This design was run with a modified .lib file in place of the original IHP SG13G2 PDK's. Gate delays, capacitances and power were changed (see the excerpt below), so these are not the results of the original IHP SG13G2. The PDK's .lef, .gds and wire RC files are unchanged.

File: config.mk
export PLATFORM = ihp-sg13g2
export DESIGN_NAME = fetch_redirect_ctrl
export DESIGN_NICKNAME = d
export VERILOG_FILES = /design/src/rtl/fetch_ctrl_pkg.sv /design/src/rtl/sat_counter.sv /design/src/rtl/fetch_redirect_ctrl.sv
export SDC_FILE = /design/constraint.sdc
export NUM_CORES = 1
export LEC_CHECK = 0
export BUFFER_PORTS_ARGS = -buffer_cell sg13g2_buf_2
export CAP_MARGIN = 20
export CELL_PAD_IN_SITES_DETAIL_PLACEMENT = 1
export CELL_PAD_IN_SITES_GLOBAL_PLACEMENT = 1
export CORE_MARGIN = 22
export CORE_UTILIZATION = 23
export CTS_CLUSTER_DIAMETER = 200
export DETAILED_ROUTE_END_ITERATION = 8
export HOLD_SLACK_MARGIN = 0.02
export LIB_FILES = /design/modified/sg13g2_stdcell_typ_1p20V_25C.lib
export PLACE_DENSITY_LB_ADDON = 0.1
export SYNTH_ARGS = -nofsm -noshare
export SYNTH_HDL_FRONTEND = slang
export SYNTH_HIERARCHICAL = 1
export SYNTH_SLANG_ARGS = --single-unit
File: constraint.sdc
create_clock -name clk -period 1.33 [get_ports clk]
set_input_delay 0.0665 -clock clk [delete_from_list [all_inputs] [get_ports clk]]
set_output_delay 0.0665 -clock clk [all_outputs]
set_load 0.01 [all_outputs]
File: src/rtl/fetch_ctrl_pkg.sv
//----------------------------------------------------------------------
// fetch_ctrl_pkg : shared types and constants for the fetch redirect path
// Revision: 1.0
//----------------------------------------------------------------------
`default_nettype none

package fetch_ctrl_pkg;

  typedef enum logic [1:0] {
    RUN       = 2'd0,
    JALR_WAIT = 2'd1,
    REDIRECT  = 2'd2
  } fetch_state_e;

  localparam int unsigned INSTR_BYTES = 4;

endpackage

`default_nettype wire

File: src/rtl/sat_counter.sv
//----------------------------------------------------------------------
// sat_counter : up-counter with synchronous clear, holds at MAX
// Revision: 1.0
//----------------------------------------------------------------------
`default_nettype none

module sat_counter #(
  parameter int               WIDTH = 32,
  parameter logic [WIDTH-1:0] MAX   = '1
) (
  input  logic             clk,
  input  logic             rst_n,
  input  logic             clear_i,
  input  logic             inc_i,
  output logic [WIDTH-1:0] count_o
);

  logic [WIDTH-1:0] count_q;
  logic [WIDTH-1:0] count_d;

  always_comb begin
    count_d = count_q;
    if (clear_i) begin
      count_d = '0;
    end else if (inc_i && (count_q != MAX)) begin
      count_d = count_q + 1'b1;
    end
  end

  always_ff @(posedge clk or negedge rst_n) begin
    if (!rst_n) begin
      count_q <= '0;
    end else begin
      count_q <= count_d;
    end
  end

  assign count_o = count_q;

endmodule

`default_nettype wire

File: src/rtl/fetch_redirect_ctrl.sv
//----------------------------------------------------------------------
// fetch_redirect_ctrl : next-PC / kill sequencing for JALR stalls and
// redirects. Optional statistics counters under FETCH_STATS_EN.
// Revision: 1.0
//----------------------------------------------------------------------
`default_nettype none

module fetch_redirect_ctrl
  import fetch_ctrl_pkg::*;
#(
  parameter int SIZE          = 32,
  parameter int JALR_MAX_WAIT = 15
) (
  input  logic            clk,
  input  logic            rst_n,
  input  logic            if_valid,
  input  logic [SIZE-1:0] if_pc,
  input  logic            pred_taken,
  input  logic            pred_jalr,
  input  logic [SIZE-1:0] pred_target,
  input  logic            ex_valid,
  input  logic            ex_mispredict,
  input  logic            ex_jalr,
  input  logic [SIZE-1:0] ex_target,
  output logic [SIZE-1:0] pc_next,
  output logic            pc_write,
  output logic            if_kill,
  output logic            id_kill,
  output logic            jalr_timeout,
  output logic [31:0]     stat_branches,
  output logic [31:0]     stat_mispredicts
);

  localparam int CW = $clog2(JALR_MAX_WAIT + 1);

  fetch_state_e    state_q, state_d;
  logic [CW-1:0]   wait_cnt;
  logic            wait_clr, wait_inc;
  logic            timeout_q, timeout_d;
  logic            redirect;
  logic [SIZE-1:0] pc_plus4;

  assign redirect = ex_valid & (ex_mispredict | ex_jalr);
  assign pc_plus4 = if_pc + SIZE'(INSTR_BYTES);

  always_comb begin
    state_d   = state_q;
    pc_next   = pc_plus4;
    pc_write  = 1'b0;
    if_kill   = 1'b0;
    id_kill   = 1'b0;
    wait_clr  = 1'b0;
    wait_inc  = 1'b0;
    timeout_d = timeout_q;

    // A resolved redirect from EX overrides every state.
    if (redirect) begin
      pc_next  = ex_target;
      pc_write = 1'b1;
      if_kill  = 1'b1;
      id_kill  = 1'b1;
      state_d  = REDIRECT;
    end else begin
      case (state_q)
        RUN: begin
          if (if_valid && pred_jalr) begin
            wait_clr = 1'b1;
            state_d  = JALR_WAIT;
          end else if (if_valid && pred_taken) begin
            pc_next  = pred_target;
            pc_write = 1'b1;
          end else begin
            pc_write = if_valid;
          end
        end
        JALR_WAIT: begin
          if_kill  = 1'b1;
          wait_inc = 1'b1;
          if (wait_cnt >= CW'(JALR_MAX_WAIT - 1)) begin
            timeout_d = 1'b1;
          end
        end
        REDIRECT: begin
          if_kill  = 1'b1;
          pc_write = if_valid;
          state_d  = RUN;
        end
        default: begin
          state_d = RUN;
        end
      endcase
    end
  end

  always_ff @(posedge clk or negedge rst_n) begin
    if (!rst_n) begin
      state_q   <= RUN;
      timeout_q <= 1'b0;
    end else begin
      state_q   <= state_d;
      timeout_q <= timeout_d;
    end
  end

  sat_counter #(
    .WIDTH (CW),
    .MAX   (CW'(JALR_MAX_WAIT))
  ) u_wait_cnt (
    .clk     (clk),
    .rst_n   (rst_n),
    .clear_i (wait_clr),
    .inc_i   (wait_inc),
    .count_o (wait_cnt)
  );

  assign jalr_timeout = timeout_q;

`ifdef FETCH_STATS_EN
  sat_counter #(
    .WIDTH (32)
  ) u_stat_br (
    .clk     (clk),
    .rst_n   (rst_n),
    .clear_i (1'b0),
    .inc_i   (ex_valid),
    .count_o (stat_branches)
  );

  sat_counter #(
    .WIDTH (32)
  ) u_stat_mp (
    .clk     (clk),
    .rst_n   (rst_n),
    .clear_i (1'b0),
    .inc_i   (redirect),
    .count_o (stat_mispredicts)
  );
`else
  assign stat_branches    = 32'd0;
  assign stat_mispredicts = 32'd0;
`endif

endmodule

`default_nettype wire
File: ihp-sg13g2_excerpts/config.mk
# Excerpt of ihp-sg13g2/config.mk
# The design's config.mk overrides what is set with ?=.
export DONT_USE_CELLS += \
sg13g2_lgcp_1 \
sg13g2_sighold \
sg13g2_slgcp_1 \
sg13g2_dfrbp_2
export CORE_MARGIN ?= 17.5
export PLACE_DENSITY ?= 0.65
export MIN_ROUTING_LAYER    ?= Metal2
export MAX_ROUTING_LAYER    ?= Metal5
File: ihp-sg13g2_excerpts/tech.lef
# Excerpt of ihp-sg13g2/lef/sg13g2_tech.lef
LAYER Metal1
  TYPE ROUTING ;
  DIRECTION HORIZONTAL ;
  PITCH 0.42 ;
  WIDTH 0.16 ;
END Metal1
LAYER Metal2
  TYPE ROUTING ;
  DIRECTION VERTICAL ;
  PITCH 0.48 ;
  WIDTH 0.20 ;
END Metal2
LAYER Metal3
  TYPE ROUTING ;
  DIRECTION HORIZONTAL ;
  PITCH 0.42 ;
  WIDTH 0.20 ;
END Metal3
LAYER Metal4
  TYPE ROUTING ;
  DIRECTION VERTICAL ;
  PITCH 0.48 ;
  WIDTH 0.20 ;
END Metal4
LAYER Metal5
  TYPE ROUTING ;
  DIRECTION HORIZONTAL ;
  PITCH 0.42 ;
  WIDTH 0.20 ;
END Metal5
# Excerpt of ihp-sg13g2/lef/sg13g2_stdcell.lef
SITE CoreSite
  CLASS CORE ;
  SIZE 0.48 BY 3.78 ;
END CoreSite
File: ihp-sg13g2_excerpts/setRC.tcl
# Excerpt of ihp-sg13g2/setRC.tcl
# Resistance in kohm and capacitance in pF, per um of wire. Final timing uses extracted values instead.
set_layer_rc -layer Metal2 -resistance 2.53519E-03 -capacitance 1.69121E-04
set_layer_rc -layer Metal3 -resistance 1.54329E-03 -capacitance 1.82832E-04
set_layer_rc -layer Metal4 -resistance 6.31424E-04 -capacitance 1.66454E-04
set_layer_rc -layer Metal5 -resistance 6.84051E-04 -capacitance 8.57431E-05
set_wire_rc -signal -resistance 2.07259E-03 -capacitance 1.73072E-04
set_wire_rc -clock -resistance 2.48603E-03 -capacitance 1.44812E-04
File: ihp-sg13g2_excerpts/modified/cells.lib
/* modified .lib: these are not the original PDK's values */
/* An excerpt, not the whole library; the values are the modified ones that the flow read. It holds,
   for a selection of cell families, the type with the most total area after synthesis of run 1. It
   also covers part of the worst setup path after layout of run 1. Some of that path's arcs have
   their delay table, with only the index points near the path's slews and loads. Where several
   tables fit an arc's edges, the slowest sets its delay; tables that set no delay on this path are
   left out. Further tables are examples, with their first few index points only. Everything else is
   left out. */
/* /design/modified/sg13g2_stdcell_typ_1p20V_25C.lib (modified) */
library (sg13g2_stdcell_typ_1p20V_25C) {
  delay_model : table_lookup;
  capacitive_load_unit (1,pf);
  leakage_power_unit : "1pW";
  time_unit : "1ns";
  voltage_unit : "1V";
  nom_voltage : 1.2;
  power_lut_template (POWER_7x7ds1) {
    variable_1 : input_transition_time;
    variable_2 : total_output_net_capacitance;
  }
  lu_table_template (TIMING_DELAY_7x7ds1) {
    variable_1 : input_net_transition;
    variable_2 : total_output_net_capacitance;
  }
  power_lut_template (passive_POWER_7x1ds1) {
    variable_1 : input_transition_time;
  }
  cell (sg13g2_a221oi_1) {
    area : 14.5152;
    pin (Y) {
      direction : "output";
      function : "!((A1*A2)+(B1*B2)+C1)";
      timing () {
        related_pin : "B1";
        timing_sense : negative_unate;
        timing_type : combinational;
        when : "(A1 * !A2 * B2 * !C1)";
        cell_rise (TIMING_DELAY_7x7ds1) {
          index_1 ("0.0186, 0.0966");
          index_2 ("0.001, 0.0234");
          values ( \
            "0.142199, 0.441386", \
            "0.181936, 0.485666" \
          );
        }
      }
    }
    pin (A1) {
      direction : "input";
      capacitance : 0.00216558;
    }
    pin (A2) {
      direction : "input";
      capacitance : 0.0021918;
    }
    pin (B1) {
      direction : "input";
      capacitance : 0.00213491;
    }
    pin (B2) {
      direction : "input";
      capacitance : 0.00220503;
    }
    pin (C1) {
      direction : "input";
      capacitance : 0.00208481;
    }
  }
  cell (sg13g2_a22oi_1) {
    area : 10.8486;
    cell_leakage_power : 105.537;
    pin (Y) {
      direction : "output";
      function : "!((A1*A2)+(B1*B2))";
    }
    pin (A1) {
      direction : "input";
      capacitance : 0.00226564;
    }
    pin (A2) {
      direction : "input";
      capacitance : 0.00225985;
    }
    pin (B1) {
      direction : "input";
      capacitance : 0.00221765;
    }
    pin (B2) {
      direction : "input";
      capacitance : 0.00220123;
    }
  }
  cell (sg13g2_and2_1) {
    area : 9.072;
    cell_leakage_power : 183.021;
    pin (X) {
      direction : "output";
      function : "(A*B)";
    }
    pin (A) {
      direction : "input";
      capacitance : 0.00223745;
    }
    pin (B) {
      direction : "input";
      capacitance : 0.00223179;
    }
  }
  cell (sg13g2_and3_2) {
    area : 12.7008;
    pin (X) {
      direction : "output";
      function : "(A*B*C)";
      timing () {
        related_pin : "C";
        timing_sense : positive_unate;
        timing_type : combinational;
        cell_rise (TIMING_DELAY_7x7ds1) {
          index_1 ("0.0966, 0.174");
          index_2 ("0.001, 0.0468, 0.078");
          values ( \
            "0.190691, 0.300391, 0.356415", \
            "0.218837, 0.330066, 0.386189" \
          );
        }
      }
    }
    pin (A) {
      direction : "input";
      capacitance : 0.00224792;
    }
    pin (B) {
      direction : "input";
      capacitance : 0.00222108;
    }
    pin (C) {
      direction : "input";
      capacitance : 0.0022245;
    }
  }
  cell (sg13g2_buf_1) {
    area : 7.2576;
    cell_leakage_power : 162.166;
    pin (X) {
      direction : "output";
      function : "A";
      internal_power () {
        related_pin : "A";
        rise_power (POWER_7x7ds1) {
          index_1 ("0.0186, 0.0966");
          index_2 ("0.001, 0.0234, 0.039");
          values ( \
            "0.00714302, 0.00765552, 0.00764236", \
            "0.00680381, 0.00722389, 0.00731989" \
          );
        }
      }
    }
    pin (A) {
      direction : "input";
      capacitance : 0.00181071;
    }
  }
  cell (sg13g2_buf_2) {
    area : 9.072;
    pin (X) {
      direction : "output";
      function : "A";
      timing () {
        related_pin : "A";
        timing_sense : positive_unate;
        timing_type : combinational;
        cell_rise (TIMING_DELAY_7x7ds1) {
          index_1 ("0.0966, 0.174, 0.3294");
          index_2 ("0.001, 0.0468");
          values ( \
            "0.158964, 0.280029", \
            "0.200146, 0.323729", \
            "0.259746, 0.390519" \
          );
        }
        cell_fall (TIMING_DELAY_7x7ds1) {
          index_1 ("0.0186, 0.0966, 0.174");
          index_2 ("0.001, 0.0468");
          values ( \
            "0.103781, 0.208366", \
            "0.165459, 0.272253", \
            "0.206009, 0.316042" \
          );
        }
      }
    }
    pin (A) {
      direction : "input";
      capacitance : 0.00209541;
    }
  }
  cell (sg13g2_dfrbpq_1) {
    area : 48.9888;
    cell_leakage_power : 439.044;
    pin (Q) {
      direction : "output";
      function : "IQ";
      timing () {
        related_pin : "CLK";
        timing_sense : non_unate;
        timing_type : rising_edge;
        cell_fall (TIMING_DELAY_7x7ds1) {
          index_1 ("0.0186, 0.0966");
          index_2 ("0.001, 0.0234");
          values ( \
            "0.192856, 0.261398", \
            "0.239868, 0.308566" \
          );
        }
      }
    }
    pin (CLK) {
      direction : "input";
      capacitance : 0.00196647;
      internal_power () {
        rise_power (passive_POWER_7x1ds1) {
          index_1 ("0.0186, 0.0966, 0.174");
          values ( \
            "0.0193319, 0.0186559, 0.0187021" \
          );
        }
      }
    }
    pin (D) {
      direction : "input";
      capacitance : 0.00100793;
    }
    pin (RESET_B) {
      direction : "input";
      capacitance : 0.00361153;
    }
    ff (IQ,IQN) {
      clear : "RESET_B'";
      clocked_on : "CLK";
      next_state : "D";
    }
  }
  cell (sg13g2_inv_1) {
    area : 5.4432;
    cell_leakage_power : 66.1534;
    pin (Y) {
      direction : "output";
      function : "!(A)";
      timing () {
        related_pin : "A";
        timing_sense : negative_unate;
        timing_type : combinational;
        cell_rise (TIMING_DELAY_7x7ds1) {
          index_1 ("0.0186, 0.0966");
          index_2 ("0.001, 0.0234, 0.039");
          values ( \
            "0.020976, 0.0865948, 0.1307", \
            "0.0406301, 0.129927, 0.175789" \
          );
        }
      }
    }
    pin (A) {
      direction : "input";
      capacitance : 0.00232263;
    }
  }
  cell (sg13g2_mux2_1) {
    area : 18.144;
    cell_leakage_power : 258.656;
    pin (X) {
      direction : "output";
      function : "(!S*A0)+(S*A1)";
      timing () {
        related_pin : "A0";
        timing_sense : positive_unate;
        timing_type : combinational;
        cell_rise (TIMING_DELAY_7x7ds1) {
          index_1 ("0.0186, 0.0966");
          index_2 ("0.001, 0.0234");
          values ( \
            "0.0730967, 0.138437", \
            "0.105955, 0.171603" \
          );
        }
      }
    }
    pin (A0) {
      direction : "input";
      capacitance : 0.002002;
    }
    pin (A1) {
      direction : "input";
      capacitance : 0.00207692;
    }
    pin (S) {
      direction : "input";
      capacitance : 0.00363622;
    }
  }
  cell (sg13g2_nand3_1) {
    area : 9.072;
    cell_leakage_power : 74.9789;
    pin (Y) {
      direction : "output";
      function : "!(A*B*C)";
      timing () {
        related_pin : "A";
        timing_sense : negative_unate;
        timing_type : combinational;
        cell_rise (TIMING_DELAY_7x7ds1) {
          index_1 ("0.0186, 0.0966, 0.174");
          index_2 ("0.001, 0.0234, 0.039");
          values ( \
            "0.0245939, 0.0858117, 0.127321", \
            "0.0473224, 0.127073, 0.169917", \
            "0.0586008, 0.159862, 0.207643" \
          );
        }
      }
    }
    pin (A) {
      direction : "input";
      capacitance : 0.00279338;
    }
    pin (B) {
      direction : "input";
      capacitance : 0.00291921;
    }
    pin (C) {
      direction : "input";
      capacitance : 0.00288979;
    }
  }
  cell (sg13g2_nor2_2) {
    area : 10.8864;
    pin (Y) {
      direction : "output";
      function : "!(A+B)";
      timing () {
        related_pin : "A";
        timing_sense : negative_unate;
        timing_type : combinational;
        cell_fall (TIMING_DELAY_7x7ds1) {
          index_1 ("0.0966, 0.174");
          index_2 ("0.001, 0.0234, 0.039");
          values ( \
            "0.0743126, 0.139788, 0.172809", \
            "0.0958951, 0.182078, 0.223566" \
          );
        }
      }
    }
    pin (A) {
      direction : "input";
      capacitance : 0.00406232;
    }
    pin (B) {
      direction : "input";
      capacitance : 0.00392302;
    }
  }
  cell (sg13g2_nor2b_2) {
    area : 12.7008;
    pin (Y) {
      direction : "output";
      function : "!(A+!B_N)";
      timing () {
        related_pin : "A";
        timing_sense : negative_unate;
        timing_type : combinational;
        cell_rise (TIMING_DELAY_7x7ds1) {
          index_1 ("0.0186, 0.0966");
          index_2 ("0.001, 0.0468");
          values ( \
            "0.0466973, 0.253715", \
            "0.0779841, 0.307409" \
          );
        }
      }
    }
    pin (A) {
      direction : "input";
      capacitance : 0.00397016;
    }
    pin (B_N) {
      direction : "input";
      capacitance : 0.00187633;
    }
  }
  cell (sg13g2_nor3_1) {
    area : 9.072;
    cell_leakage_power : 135.97;
    pin (Y) {
      direction : "output";
      function : "!(A+B+C)";
    }
    pin (A) {
      direction : "input";
      capacitance : 0.00210769;
    }
    pin (B) {
      direction : "input";
      capacitance : 0.00211558;
    }
    pin (C) {
      direction : "input";
      capacitance : 0.00202913;
    }
  }
  cell (sg13g2_o21ai_1) {
    area : 9.072;
    cell_leakage_power : 107.644;
    pin (Y) {
      direction : "output";
      function : "!((A1+A2)*B1)";
      timing () {
        related_pin : "A1";
        timing_sense : negative_unate;
        timing_type : combinational;
        cell_rise (TIMING_DELAY_7x7ds1) {
          index_1 ("0.0186, 0.0966");
          index_2 ("0.001, 0.0234, 0.039");
          values ( \
            "0.0695152, 0.232572, 0.344223", \
            "0.0991622, 0.266273, 0.378219" \
          );
        }
      }
      internal_power () {
        related_pin : "B1";
        rise_power (POWER_7x7ds1) {
          index_1 ("0.0186, 0.0966, 0.174");
          index_2 ("0.001, 0.0234");
          values ( \
            "0.00224398, 0.00292447", \
            "0.00204077, 0.00261173", \
            "0.00223724, 0.00242005" \
          );
        }
      }
    }
    pin (A1) {
      direction : "input";
      capacitance : 0.0034727;
    }
    pin (A2) {
      direction : "input";
      capacitance : 0.00344082;
    }
    pin (B1) {
      direction : "input";
      capacitance : 0.00330592;
    }
  }
  cell (sg13g2_or4_1) {
    area : 14.5152;
    cell_leakage_power : 86.8763;
    pin (X) {
      direction : "output";
      function : "(A+B+C+D)";
      timing () {
        related_pin : "A";
        timing_sense : positive_unate;
        timing_type : combinational;
        cell_rise (TIMING_DELAY_7x7ds1) {
          index_1 ("0.0186, 0.0966");
          index_2 ("0.001, 0.0234");
          values ( \
            "0.118888, 0.241456", \
            "0.194709, 0.317008" \
          );
        }
      }
    }
    pin (A) {
      direction : "input";
      capacitance : 0.00219967;
    }
    pin (B) {
      direction : "input";
      capacitance : 0.00212258;
    }
    pin (C) {
      direction : "input";
      capacitance : 0.00209473;
    }
    pin (D) {
      direction : "input";
      capacitance : 0.00202495;
    }
  }
  cell (sg13g2_tielo) {
    area : 7.2576;
    cell_leakage_power : 45.6999;
    pin (L_LO) {
      direction : "output";
      function : "0";
    }
  }
  cell (sg13g2_xnor2_1) {
    area : 14.5152;
    cell_leakage_power : 128.546;
    pin (Y) {
      direction : "output";
      function : "!(A^B)";
      timing () {
        related_pin : "A";
        timing_sense : non_unate;
        timing_type : combinational;
        cell_rise (TIMING_DELAY_7x7ds1) {
          index_1 ("0.0186, 0.0966");
          index_2 ("0.001, 0.0234");
          values ( \
            "0.0641874, 0.21997", \
            "0.0966866, 0.257928" \
          );
        }
      }
    }
    pin (A) {
      direction : "input";
      capacitance : 0.00494718;
    }
    pin (B) {
      direction : "input";
      capacitance : 0.00447771;
    }
  }
}
The following results are with the modified .lib, not the original.
## Word level (Yosys, flattened, before mapping)

Index checks and enable logic that the tools add are counted.

- Flip-flop bits (word level): 7
- Output and inout bits: 100
- Bits of input ports: 104
- Word-level logic and storage cells: 43

- Multiplexer cells: 21
- Bitwise gates (word level): 3
- Magnitude comparators: 1
- $add $sub $neg: 2
- Eq/ne operators: 5
- Reduce and logical (&&, ||, !) cells: 8

Operators by type and width:

| kind | number |
|---|---|
| $mux 32 | 4 |
| $add 32x3->32 const B | 1 |
| $mux 1 | 11 |
| $mux 4 | 2 |
| $add 4x1->4 const B | 1 |
| $ge 4x4->1 const B | 1 |
| $mux 2 | 2 |
| $ne 4x4->1 const B | 1 |
| $pmux 2 s2 | 1 |
| $logic_and 1x1->1 | 3 |
| $ne 3x3->1 const B | 1 |
| $reduce_and 3->1 | 1 |
| $eq 2x1->1 const B | 1 |
| $eq 2x2->1 const B | 1 |
| $logic_not 2->1 | 1 |
| $ne 2x2->1 const B | 1 |
| $pmux 1 s2 | 1 |
| $reduce_and 2->1 | 1 |
| $reduce_bool 2->1 | 1 |
| $reduce_or 2->1 | 1 |
| $and 1x1->1 | 1 |
| $not 1->1 | 1 |
| $or 1x1->1 | 1 |

## Longest topological paths before layout

Gate-level depths: netlist of run 1.

- Word-level depth: 6
- Depth in mapped cells: 7
- Depth with buffers taken out: 6

## Cells and area by module

The synthesis of run 1 kept the hierarchy.

Modules (own cells, without submodules):

| module | area an instance (µm²) | instances | cells an instance |
|---|---|---|---|
| fetch_redirect_ctrl | 3,009.6 | 1 | 304 |
| sat_counter | 352.0 | 1 | 19 |

## Least setup slack after synthesis of run 1

OpenSTA, ideal clock, no wires.

- Kind: input-to-output
- From: input port if_pc[5]
- To: output port pc_next[29]
- Arrival: 1.425 ns
- Buffers on the path: 1
- Slack: -0.161 ns
- Stages on the path: 6
- Cell sequence: and4_1 buf_8 nand4_1 or4_1 or4_1 nand3_1

- Longest elaborated chain between the ends: 5

RTL lines:

| element | RTL line | text |
|---|---|---|
| start, declared | fetch_redirect_ctrl.sv:17 | `input logic [SIZE-1:0] if_pc,` |
| $add 32x3->32 * | fetch_redirect_ctrl.sv:44 | `assign pc_plus4 = if_pc + SIZE'(INSTR_BYTES);` |
| $mux 32 | fetch_redirect_ctrl.sv:69 | `end else if (if_valid && pred_taken) begin` |
| $mux 32 | fetch_redirect_ctrl.sv:66 | `if (if_valid && pred_jalr) begin` |
| $mux 32 * | fetch_redirect_ctrl.sv:64 | `case (state_q)` |
| $mux 32 * | fetch_redirect_ctrl.sv:57 | `if (redirect) begin` |
| end, declared | fetch_redirect_ctrl.sv:25 | `output logic [SIZE-1:0] pc_next,` |

Every way passes the cells marked *; elsewhere a longest branch is shown, timed or not.

## Final worst setup path of run 1

- From: register state_q[0]
- To: output port pc_next[11]

- Longest elaborated chain between the ends: 3

RTL lines:

| element | RTL line | text |
|---|---|---|
| start, declared | fetch_redirect_ctrl.sv:36 | `fetch_state_e state_q, state_d;` |
| start signal, assigned | fetch_redirect_ctrl.sv:100 | `state_q <= state_d;` |
| $logic_not 2->1 | fetch_redirect_ctrl.sv:64 |  |
| $mux 32 | fetch_redirect_ctrl.sv:64 |  |
| $mux 32 | fetch_redirect_ctrl.sv:57 |  |

Every way passes these cells.

## Cells and area after synthesis of run 1, for the excerpt's cell types

Instances and area:

| library cell | number | area of all instances (µm²) |
|---|---|---|
| buf_1 | 80 | 580.6 |
| dfrbpq_1 | 7 | 342.9 |
| o21ai_1 | 30 | 272.2 |
| xnor2_1 | 15 | 217.7 |
| nand3_1 | 19 | 172.4 |
| and2_1 | 18 | 163.3 |
| a22oi_1 | 13 | 141.0 |
| mux2_1 | 7 | 127.0 |
| nor3_1 | 13 | 117.9 |
| inv_1 | 14 | 76.2 |
| a221oi_1 | 3 | 43.5 |
| or4_1 | 2 | 29.0 |
| tielo | 1 | 7.3 |
| types not in the excerpt (17) | 101 | 1,070.5 |
| all cells | 323 | 3,361.6 |

## Slew, load and delay along the final worst setup path of run 1

Loads are pin plus wire capacitance. Wire resistance can move a delay away from a plain table lookup.

- Kind: reg-to-output
- Clock arrival at the launching flip-flop: 0.2748 ns

Arc by arc:

| library cell | pins | edges | input wire delay (ns) | input slew (ns) | fanout | output load (pF) | arc delay (ns) |
|---|---|---|---|---|---|---|---|
| dfrbpq_1 | CLK -> Q | rise -> fall | 0.0000 | 0.0490 | 2 | 0.0085 | 0.2342 |
| nor2b_2 | A -> Y | fall -> rise | 0.0001 | 0.0438 | 4 | 0.0161 | 0.1272 |
| and3_2 | C -> X | rise -> rise | 0.0002 | 0.1278 | 6 | 0.0389 | 0.2930 |
| nor2_2 | A -> Y | rise -> fall | 0.0001 | 0.1281 | 3 | 0.0088 | 0.1089 |
| buf_2 | A -> X | fall -> fall | 0.0000 | 0.0672 | 2 | 0.0119 | 0.1673 |
| a221oi_1 | B1 -> Y | fall -> rise | 0.0002 | 0.0540 | 1 | 0.0036 | 0.1946 |
| buf_2 | A -> X | rise -> rise | 0.0000 | 0.1733 | 1 | 0.0142 | 0.2352 |

- Arrival: 1.6362 ns
- Data required time: 1.2635 ns
- Slack: -0.3727 ns

The following results are with the modified .lib, not the original.
==> reports/results.ini, run 1 <==
[setup_path]
crit_top_cell=buf_2
slowest_stage=and3_2
slowest_delay_ns=0.29
start_kind=register
path_max_fanout=6
cp_cell_sequence=nor2b_2 -> and3_2 -> nor2_2 -> buf_2 -> a221oi_1 -> buf_2
crit_start=state_q[0]
worstSetupPathType=register to output port
cp.arrival_ns=1.64
r2r_start=state_q[0]
crit_required_ns=1.26
cp-end-kind=output port
rrSetupSlack_ns=-0.06
r2r-end=u_wait_cnt/count_o[2]
reg2regPathDepth=7

[final_layout]
drive_gt1_share_pct=37.2
syn_to_final_growth_pct=65.1
fillCellCount=1147
stdcell_area_sq_um=5550
final_net_count=637
layout_common_cells=147 x buf_2, 64 x tielo, 61 x buf_1
diodes=0
layout_commonest_cell=buf_2
utilization_pct=39.3

[detailed_routing]
totalWireLength_microns=15200
drt_first_pass_iters=4
vias=2631
dr.first_iter.drc_count=107
routed_via_density=4.95
drc=0
wire_per_inst_microns=28.6
ant_nets=0

[die]
die_width_microns=165
tapCellCount=0
boundaryPins=204
initial_core_util_pct=23.8
core_area_sq_um=14100
dieArea_sq_um=27200
die_h_microns=165
num_rows=31

[yosys]
yosys.area.top_type=buf_1
synth_xor_area_share_pct=10.4
synth_seq_cells=7
syn-cell-area_sq_um=3360
ys_seq_area_share_pct=10.2
synth_comb_area_leader=simple AND/OR/NAND/NOR gates
ys_types=30
synth_top_cell_area_share_pct=17.3
synth_compound_area_share_pct=19.3
syn_area_per_cell_sq_um=10.4
muxShareOfSynthArea_pct=3.78
synthCells=323
ys_warn_count=4
synth_simple_gate_area_share_pct=35.2
synth_area_leaders=buf_1 17%, dfrbpq_1 10%, o21ai_1 8.1%, xnor2_1 6.5%, nand3_1 5.1%

[clock_network]
cts.sinks=7
ctsHoldBuffers=0
cts_tree=done
path_clk_slew_ns=0.06
h-tree-depth=1
cts_max_path_buffers=2
clock_latency_ns=0.28
cts_root_buffer=buf_4
cts_buffers=3

[global_route]
overflow=0
grt_antenna_before_repair=0
grt_start_max_net_pins=9
grt.total_usage_pct=7.15
grt_pass1_wl_microns=21400
grt_pass1_vias=2984

[power]
pwr-share-comb_pct=47.3
power_frac_clock_pct=11.3
switchingPower_mw=0.350
peakVddDrop_v=0.00663
p_int_mw=1.05
swShare_pct=24.9
power_mw=1.40
powerDensity_nw_per_um2=253
pwr-share-seq_pct=41.4
p_leak_nw=442

[status]
outcome=complete, but fails checks
failed_checks=negative setup slack

[placement]
numPortBuffers=139
dp_slack_ns=-0.418
placed_cell_area_sq_um=5040
dp_hpwl_microns=13500
gp_congestion=0.581

[sta]
clock_skew_ns=0.00606
tightest_slew_ns=0.318
fin_crit_sh_pct=128
slew_viol_final=0
rsz0062_at_grt=true
hold_slack_ns=0.118
setup-violations-final=35
relSlewSlack_pct=87.3
finalWorstSetupSlack_ns=-0.373
post-route-min-period_ns=1.70
drv_fanout=0
fmax_mhz=587
report.final.hold_viol_count=0

[run]
drv_cap=0

[hold_path]
holdCritPathClass=primary input to async pin

==> sequential cells by signal, summed over array words and instances (netlist names) <==
| name | flops |
|---|---|
| state_q | 2 |
| jalr_timeout | 1 |
| u_wait_cnt/count_o | 4 |
==> worst max-delay path: cells and delay by family, from the launching register on <==
kind	cells	cell delay, ns
compound gates	1	0.19
flops	1	0.23
simple gates	3	0.53
buf+inv	2	0.41
==> worst max path at each step <==
stage | end | slack, ns | cells after the start
after global placement | pc_next[11] | -0.34 | 8
after detailed placement | pc_next[13] | -0.42 | 9
after CTS | pc_next[11] | -0.36 | 6
final | pc_next[11] | -0.37 | 6
after floorplan | pc_next[29] | -0.16 | 6
after global routing | pc_next[29] | -0.50 | 6
==> timing repair <==
action / CTS / global route
setup buffers: 10 / 4
resized for setup: 48 / 6
hold endpoints to repair: 0 / 0
setup endpoints to repair: 33 / 39
pin swaps: 25 / 9
==> power by group through the flow <==
stage	registers (mW)	clock network [mW]	logic, mW
2_1_floorplan	0.582	0	0.304
3_3_place_gp	0.587	0	0.567
3_5_place_dp	0.588	0	0.577
4_1_cts	0.580	0.163	0.644
5_1_grt	0.584	0.177	0.726
6_report	0.581	0.159	0.665
==> cell usage after synthesis <==
cell      number
buf_1         80
o21ai_1       30
nand3_1       19
and2_1        18
nand2_1       17
xnor2_1       15
a21oi_1       14
inv_1         14
a22oi_1       13
nand4_1       13
nor2_1        13
nor3_1        13
xor2_1         9
and3_1         7
and4_1         7
dfrbpq_1       7
mux2_1         7
a21o_1         5
nor2b_1        4
a221oi_1       3
nand2b_1       3
buf_8          2
nand3b_1       2
or4_1          2
and4_2         1
nand2_2        1
nor3_2         1
nor4_1         1
or2_1          1
tielo          1
==> cell type report <==
type | count | area [sq um] | share of cell area, %
tie cells | 64 | 464 | 8.37
flip-flops and latches | 7 | 343 | 6.18
repair buffers | 224 | 2180 | 39.2
inverters | 14 | 76.2 | 1.37
multi-input cells | 219 | 2440 | 43.9
clock buffers | 4 | 52.6 | 0.948
==> metrics by stage <==
step | instances | TNS, ns
after floorplan | 386 | -0.208
after global placement | 519 | -7.44
after detailed placement | 519 | -7.86
after CTS | 531 | -9.43
after global routing | 532 | -14.60
final | 532 | -9.88
==> per-layer routing <==
layer	GRT usage, %	wire length [microns]
Metal5	0	0
Metal3	12.2	7330
Metal4	0	154
Metal2	17.0	7730
==> cell families (layout without fill, tap and decap cells) <==
| group | Yosys count | after routing |
|---|---|---|
| and+or+nand+nor | 123 | 123 |
| muxes | 7 | 7 |
| AOI/OAI and AO/OA | 65 | 65 |
| DFF | 7 | 7 |
| xor gates and xnor gates | 24 | 24 |
| other | 1 | 64 |
| buffers and inverters | 96 | 242 |
Note: power is estimated with default switching activity, not from simulation.
==> run 2: changes to the inputs <==
==> constraint.sdc (replaced) <==
create_clock -name clk -period 1.33 [get_ports clk]
set_input_delay 0.133 -clock clk [delete_from_list [all_inputs] [get_ports clk]]
set_output_delay 0.133 -clock clk [all_outputs]
set_load 0.01 [all_outputs]
The following results are with the modified .lib, not the original.
==> reports/results.ini, run 2 (synthesis gave the netlist of run 1 again) <==
[status]
outcome=complete, but fails checks
failed_checks=negative setup slack

[power]
powerDensity_nw_per_um2=253  ; about the same
power_mw=1.37  ; -2.5%
p_leak_nw=443  ; +0.19%
peakVddDrop_v=0.00883  ; +33%

[clock_network]
cts.sinks=7  ; unchanged
cts_root_buffer=buf_4
cts_buffers=3  ; unchanged
h-tree-depth=1  ; unchanged
clock_latency_ns=0.27  ; about the same
cts_max_path_buffers=2  ; unchanged
path_clk_slew_ns=0.05  ; about the same
cts_tree=done

[hold_path]
holdCritPathClass=primary input to async pin

[final_layout]
diodes=0  ; unchanged
fillCellCount=1164  ; +1.5%
layout_commonest_cell=buf_2
drive_gt1_share_pct=35.6  ; -1.6 points
layout_common_cells=162 x buf_2, 64 x tielo, 63 x buf_1
syn_to_final_growth_pct=60.9
layout.cells.non_filler=539  ; +1.3%
utilization_pct=38.3  ; -0.99 points
final_net_count=644  ; +1.1%
largest_reg_flops=4  ; unchanged
stdcell_area_sq_um=5410  ; -2.5%

[setup_path]
crit_required_ns=1.20  ; -0.06 ns
slowest_delay_ns=0.25  ; -0.04 ns
reg2regPathDepth=7  ; unchanged
start_kind=register
cp-end-kind=output port
rrSetupSlack_ns=0.05  ; +0.11 ns
slowest_stage=dfrbpq_2
cp.arrival_ns=1.81  ; +0.17 ns
path_max_fanout=5  ; -1
worstSetupPathType=register to output port
cp_cell_sequence=nor2b_2 -> buf_1 -> nand3_1 -> buf_1 -> buf_8 -> nand4_1 -> mux2_1 -> nand4_1 -> buf_2

[die]
die_h_microns=165  ; unchanged
num_rows=31  ; unchanged
die_width_microns=165  ; unchanged
tapCellCount=0  ; unchanged
boundaryPins=204  ; unchanged
dieArea_sq_um=27200  ; unchanged
initial_core_util_pct=23.8  ; unchanged
core_area_sq_um=14100  ; unchanged

[sta]
rsz0062_at_grt=true
tightest_slew_ns=0.271  ; -0.0471 ns
finalWorstSetupSlack_ns=-0.610  ; -0.237 ns
clock_skew_ns=0.00195  ; -0.00410 ns
slew_viol_final=0  ; unchanged
tns_ns=-16.19  ; -6.31 ns
post-route-min-period_ns=1.94  ; +0.237 ns
report.final.hold_viol_count=0  ; unchanged
drv_fanout=0  ; unchanged
fin_crit_sh_pct=146  ; +18 points
hold_slack_ns=0.187  ; +0.0691 ns
setup-violations-final=34  ; -2.9%
relSlewSlack_pct=89.2  ; +1.9 points
fmax_mhz=515  ; -12%

[detailed_routing]
routed_via_density=4.87  ; -1.4%
vias=2627  ; -0.15%
drt_first_pass_iters=4  ; unchanged
wire_per_inst_microns=27.9  ; -2.6%
totalWireLength_microns=15000  ; -1.3%
dr.first_iter.drc_count=86  ; -20%
drc=0  ; unchanged
ant_nets=0  ; unchanged

[placement]
dp_slack_ns=-0.537  ; -0.119 ns
gp_congestion=0.573  ; -1.3%
numPortBuffers=139  ; unchanged
dp_hpwl_microns=13400  ; -0.67%
dp.cells=528  ; +1.7%
placed_cell_area_sq_um=5100  ; +1.3%

[global_route]
overflow=0  ; unchanged
grt_start_max_net_pins=9  ; unchanged
grt_pass1_wl_microns=20900  ; -2.2%
grt_pass1_vias=2996  ; +0.40%
grt_antenna_before_repair=0  ; unchanged
grt.total_usage_pct=6.94  ; -0.22 points

[run]
drv_cap=0  ; unchanged

==> run 2: changes by cell type in the layout (fill, tap and decap cells not counted), sizes merged <==
cell | previous run | this run
buf | 228 | 235
==> run 2: final cells by class <==
cell class,instances,area [sq um],share of cell area (%)
Multi-Input combinational cell,219,2380,43.9
Timing Repair Buffer,231,2100,38.7
Tie cell,64,464,8.58
Sequential cell,7,345,6.37
Inverter,14,78.0,1.44
Clock buffer,4,52.6,0.973
==> run 2: worst max-delay path: cells and delay by family, from the launching register on <==
kind	cells	cell delay (ns)
mux	1	0.09
buf+inv	4	0.75
flops	1	0.25
simple gates	4	0.43
==> run 2: power breakdown <==
part           switching [mW]  total, mW  internal [mW]
Combinational           0.282      0.630          0.348
Clock                  0.0374      0.158          0.120
Sequential             0.0205      0.581          0.560
==> run 2: final timing paths <==
| check | from | to |
|---|---|---|
| worst max-delay path | state_q[0] | pc_next[31] |
| worst min-delay path | rst_n | u_wait_cnt/count_o[2] |
| worst max register to register | state_q[0] | u_wait_cnt/count_o[0] |
| worst min register to register | jalr_timeout | jalr_timeout |
| max in group asynchronous | rst_n | u_wait_cnt/count_o[1] |
| min in group clk | jalr_timeout | jalr_timeout |
==> run 2: what timing repair did <==
item | CTS | global route
resized for setup | 26 | 11
hold buffers | 0 | 0
endpoints found under the setup margin | 35 | 40
setup buffers | 10 | 6
pin swaps | 12 | 8
==> run 2: routing by layer <==
layer   routed length [microns]  GRT usage (%)
Metal3                     7080           11.8
Metal2                     7710           16.5
Metal5                        0              0
Metal4                      225              0
==> run 3: changes to the inputs <==
--- a/config.mk
+++ b/config.mk
@@ -16,6 +16,7 @@
 export HOLD_SLACK_MARGIN = 0.02
 export LIB_FILES = /design/modified/sg13g2_stdcell_typ_1p20V_25C.lib
 export PLACE_DENSITY_LB_ADDON = 0.1
+export SETUP_SLACK_MARGIN = 0.1
 export SYNTH_ARGS = -nofsm -noshare
 export SYNTH_HDL_FRONTEND = slang
 export SYNTH_HIERARCHICAL = 1
The following results are with the modified .lib, not the original.
==> reports/results.ini, run 3 (synthesis gave the netlist of run 1 again) <==
[sta]
post-route-min-period_ns=1.79  ; -0.149 ns
slew_viol_final=0  ; unchanged
rsz0062_at_grt=true
fmax_mhz=558  ; +8.3%
report.final.hold_viol_count=0  ; unchanged
clock_skew_ns=0.00109  ; -0.000863 ns
setup-violations-final=33  ; -2.9%
finalWorstSetupSlack_ns=-0.461  ; +0.149 ns
fin_crit_sh_pct=135  ; -11 points
drv_fanout=0  ; unchanged
relSlewSlack_pct=88.3  ; -0.89 points
tightest_slew_ns=0.293  ; +0.0223 ns

[run]
drv_cap=0  ; unchanged

[global_route]
grt_start_max_net_pins=9  ; unchanged
overflow=0  ; unchanged
grt_pass1_wl_microns=21100  ; +0.83%
grt_pass1_vias=2957  ; -1.3%
grt_antenna_before_repair=0  ; unchanged
grt.total_usage_pct=7.06  ; +0.12 points

[power]
pwr-share-seq_pct=39.5  ; -2.9 points
pwr-share-comb_pct=49.9  ; +3.8 points
powerDensity_nw_per_um2=244  ; -3.6%
swShare_pct=24.0  ; -0.87 points
peakVddDrop_v=0.00338  ; -62%
power_frac_clock_pct=10.7  ; -0.8 points
p_int_mw=1.12  ; +8.8%
p_leak_nw=432  ; -2.5%
switchingPower_mw=0.353  ; +3.8%

[detailed_routing]
drt_first_pass_iters=4  ; unchanged
vias=2645  ; +0.69%
ant_nets=0  ; unchanged
top_layer=Metal4
drc=0  ; unchanged
wl_metal4_microns=34  ; -85%
metal3_wirelength_microns=7120  ; +0.55%
dr.first_iter.drc_count=71  ; -17%
totalWireLength_microns=15300  ; +1.6%
metal2_length_microns=8100  ; +5.1%
wire_per_inst_microns=27.6  ; -0.99%
routed_via_density=4.78  ; -1.9%

[clock_network]
clock_latency_ns=0.28  ; about the same
cts_buffers=3  ; unchanged
cts_tree=done
cts_max_path_buffers=2  ; unchanged
cts.sinks=7  ; unchanged
path_clk_slew_ns=0.05  ; about the same
cts_root_buffer=buf_4
ctsHoldBuffers=0  ; unchanged
h-tree-depth=1  ; unchanged

[final_layout]
syn_to_final_growth_pct=79.6
layout_common_cells=143 x buf_2, 72 x buf_1, 64 x tielo
diodes=0  ; unchanged
layout_commonest_cell=buf_2
layout.cells.non_filler=553  ; +2.6%
drive_gt1_share_pct=39.6  ; +4.0 points
final_net_count=658  ; +2.2%
largest_reg_flops=4  ; unchanged

[die]
die_width_microns=165  ; unchanged
boundaryPins=204  ; unchanged
tapCellCount=0  ; unchanged
die_h_microns=165  ; unchanged
num_rows=31  ; unchanged
core_area_sq_um=14100  ; unchanged
initial_core_util_pct=23.8  ; unchanged
dieArea_sq_um=27200  ; unchanged

[placement]
gp_congestion=0.584  ; +1.8%
numPortBuffers=139  ; unchanged
dp_slack_ns=-0.433  ; +0.104 ns
dp_hpwl_microns=13300  ; -0.71%
dp.cells=532  ; +0.76%

[setup_path]
rrSetupSlack_ns=0.04  ; about the same
cp.arrival_ns=1.66  ; -0.15 ns
crit_required_ns=1.20  ; about the same
slowest_delay_ns=0.24  ; about the same
slowest_stage=dfrbpq_1
crit_top_cell=buf_2
cp-end-kind=output port
start_kind=register
cp_cell_sequence=nor2b_2 -> nand3_1 -> buf_2 -> buf_8 -> o21ai_1 -> a21oi_1 -> a21o_1 -> buf_2
worstSetupPathType=register to output port
path_max_fanout=5  ; unchanged

[hold_path]
holdCritPathClass=primary input to async pin

[status]
outcome=complete, but fails checks
failed_checks=negative setup slack

[run 3: cell count changes in the layout (fill, tap and decap cells not counted), sizes merged]
cell,before,now
buf,235,249
[run 3: final timing paths]
path	from	to	cells past startpoint
max in group asynchronous	rst_n	state_q[1]	1
worst max register to register	state_q[0]	u_wait_cnt/count_o[2]	7
worst max-delay path	state_q[0]	pc_next[9]	8
worst min-delay path	rst_n	u_wait_cnt/count_o[3]	1
worst min register to register	jalr_timeout	jalr_timeout	1
min in group clk	jalr_timeout	jalr_timeout	1
[run 3: metal layers]
layer | global-route usage [%] | vias to the layer above
Metal4 | 0 | 0
Metal5 | 0 | -
Metal2 | 17.1 | 1164
Metal1 | - | 1469
Metal3 | 11.7 | 12
[run 3: power by group through the flow]
stage	registers [mW]	clock network (mW)	logic (mW)
4_1_cts	0.579	0.161	0.663
3_3_place_gp	0.587	0	0.579
5_1_grt	0.584	0.170	0.798
6_report	0.581	0.157	0.734
3_5_place_dp	0.587	0	0.587
2_1_floorplan	0.582	0	0.315
[run 3: worst max-delay path: cells and delay by family, from the launching register on]
kind | cells | cell delay [ns]
buf+inv | 3 | 0.56
compound gates | 3 | 0.33
flops | 1 | 0.24
simple gates | 2 | 0.26
[run 3: metrics by stage]
step | hold WS, ns | utilization (%) | power (mW) | cell area, sq um | setup TNS (ns)
CTS | 0.192 | 40.4 | 1.40 | 5700 | -10.60
detailed placement | 0.321 | 36.7 | 1.17 | 5190 | -11.49
global placement | 0.317 | 36.7 | 1.17 | 5190 | -10.58
finish | 0.189 | 42.8 | 1.47 | 6040 | -11.50
floorplan | 0.254 | - | 0.897 | 3960 | -0.510
global route | 0.200 | 42.8 | 1.55 | 6040 | -15.56
[run 3: final cells by class]
| type | instances | area (sq um) |
|---|---|---|
| clock buffers | 4 | 52.6 |
| fillers | 1144 | 8080 |
| inverters | 14 | 78.0 |
| multi-input cells | 219 | 2480 |
| flip-flops and latches | 7 | 343 |
| tie cells | 64 | 464 |
| repair buffers | 245 | 2620 |
[run 3: what timing repair did]
| item | in CTS | in global routing |
|---|---|---|
| resized for setup | 56 | 28 |
| setup buffers | 13 | 7 |
| pin swaps | 24 | 16 |
| endpoints found under the hold margin | 0 | 0 |
| endpoints found under the setup margin | 40 | 41 |
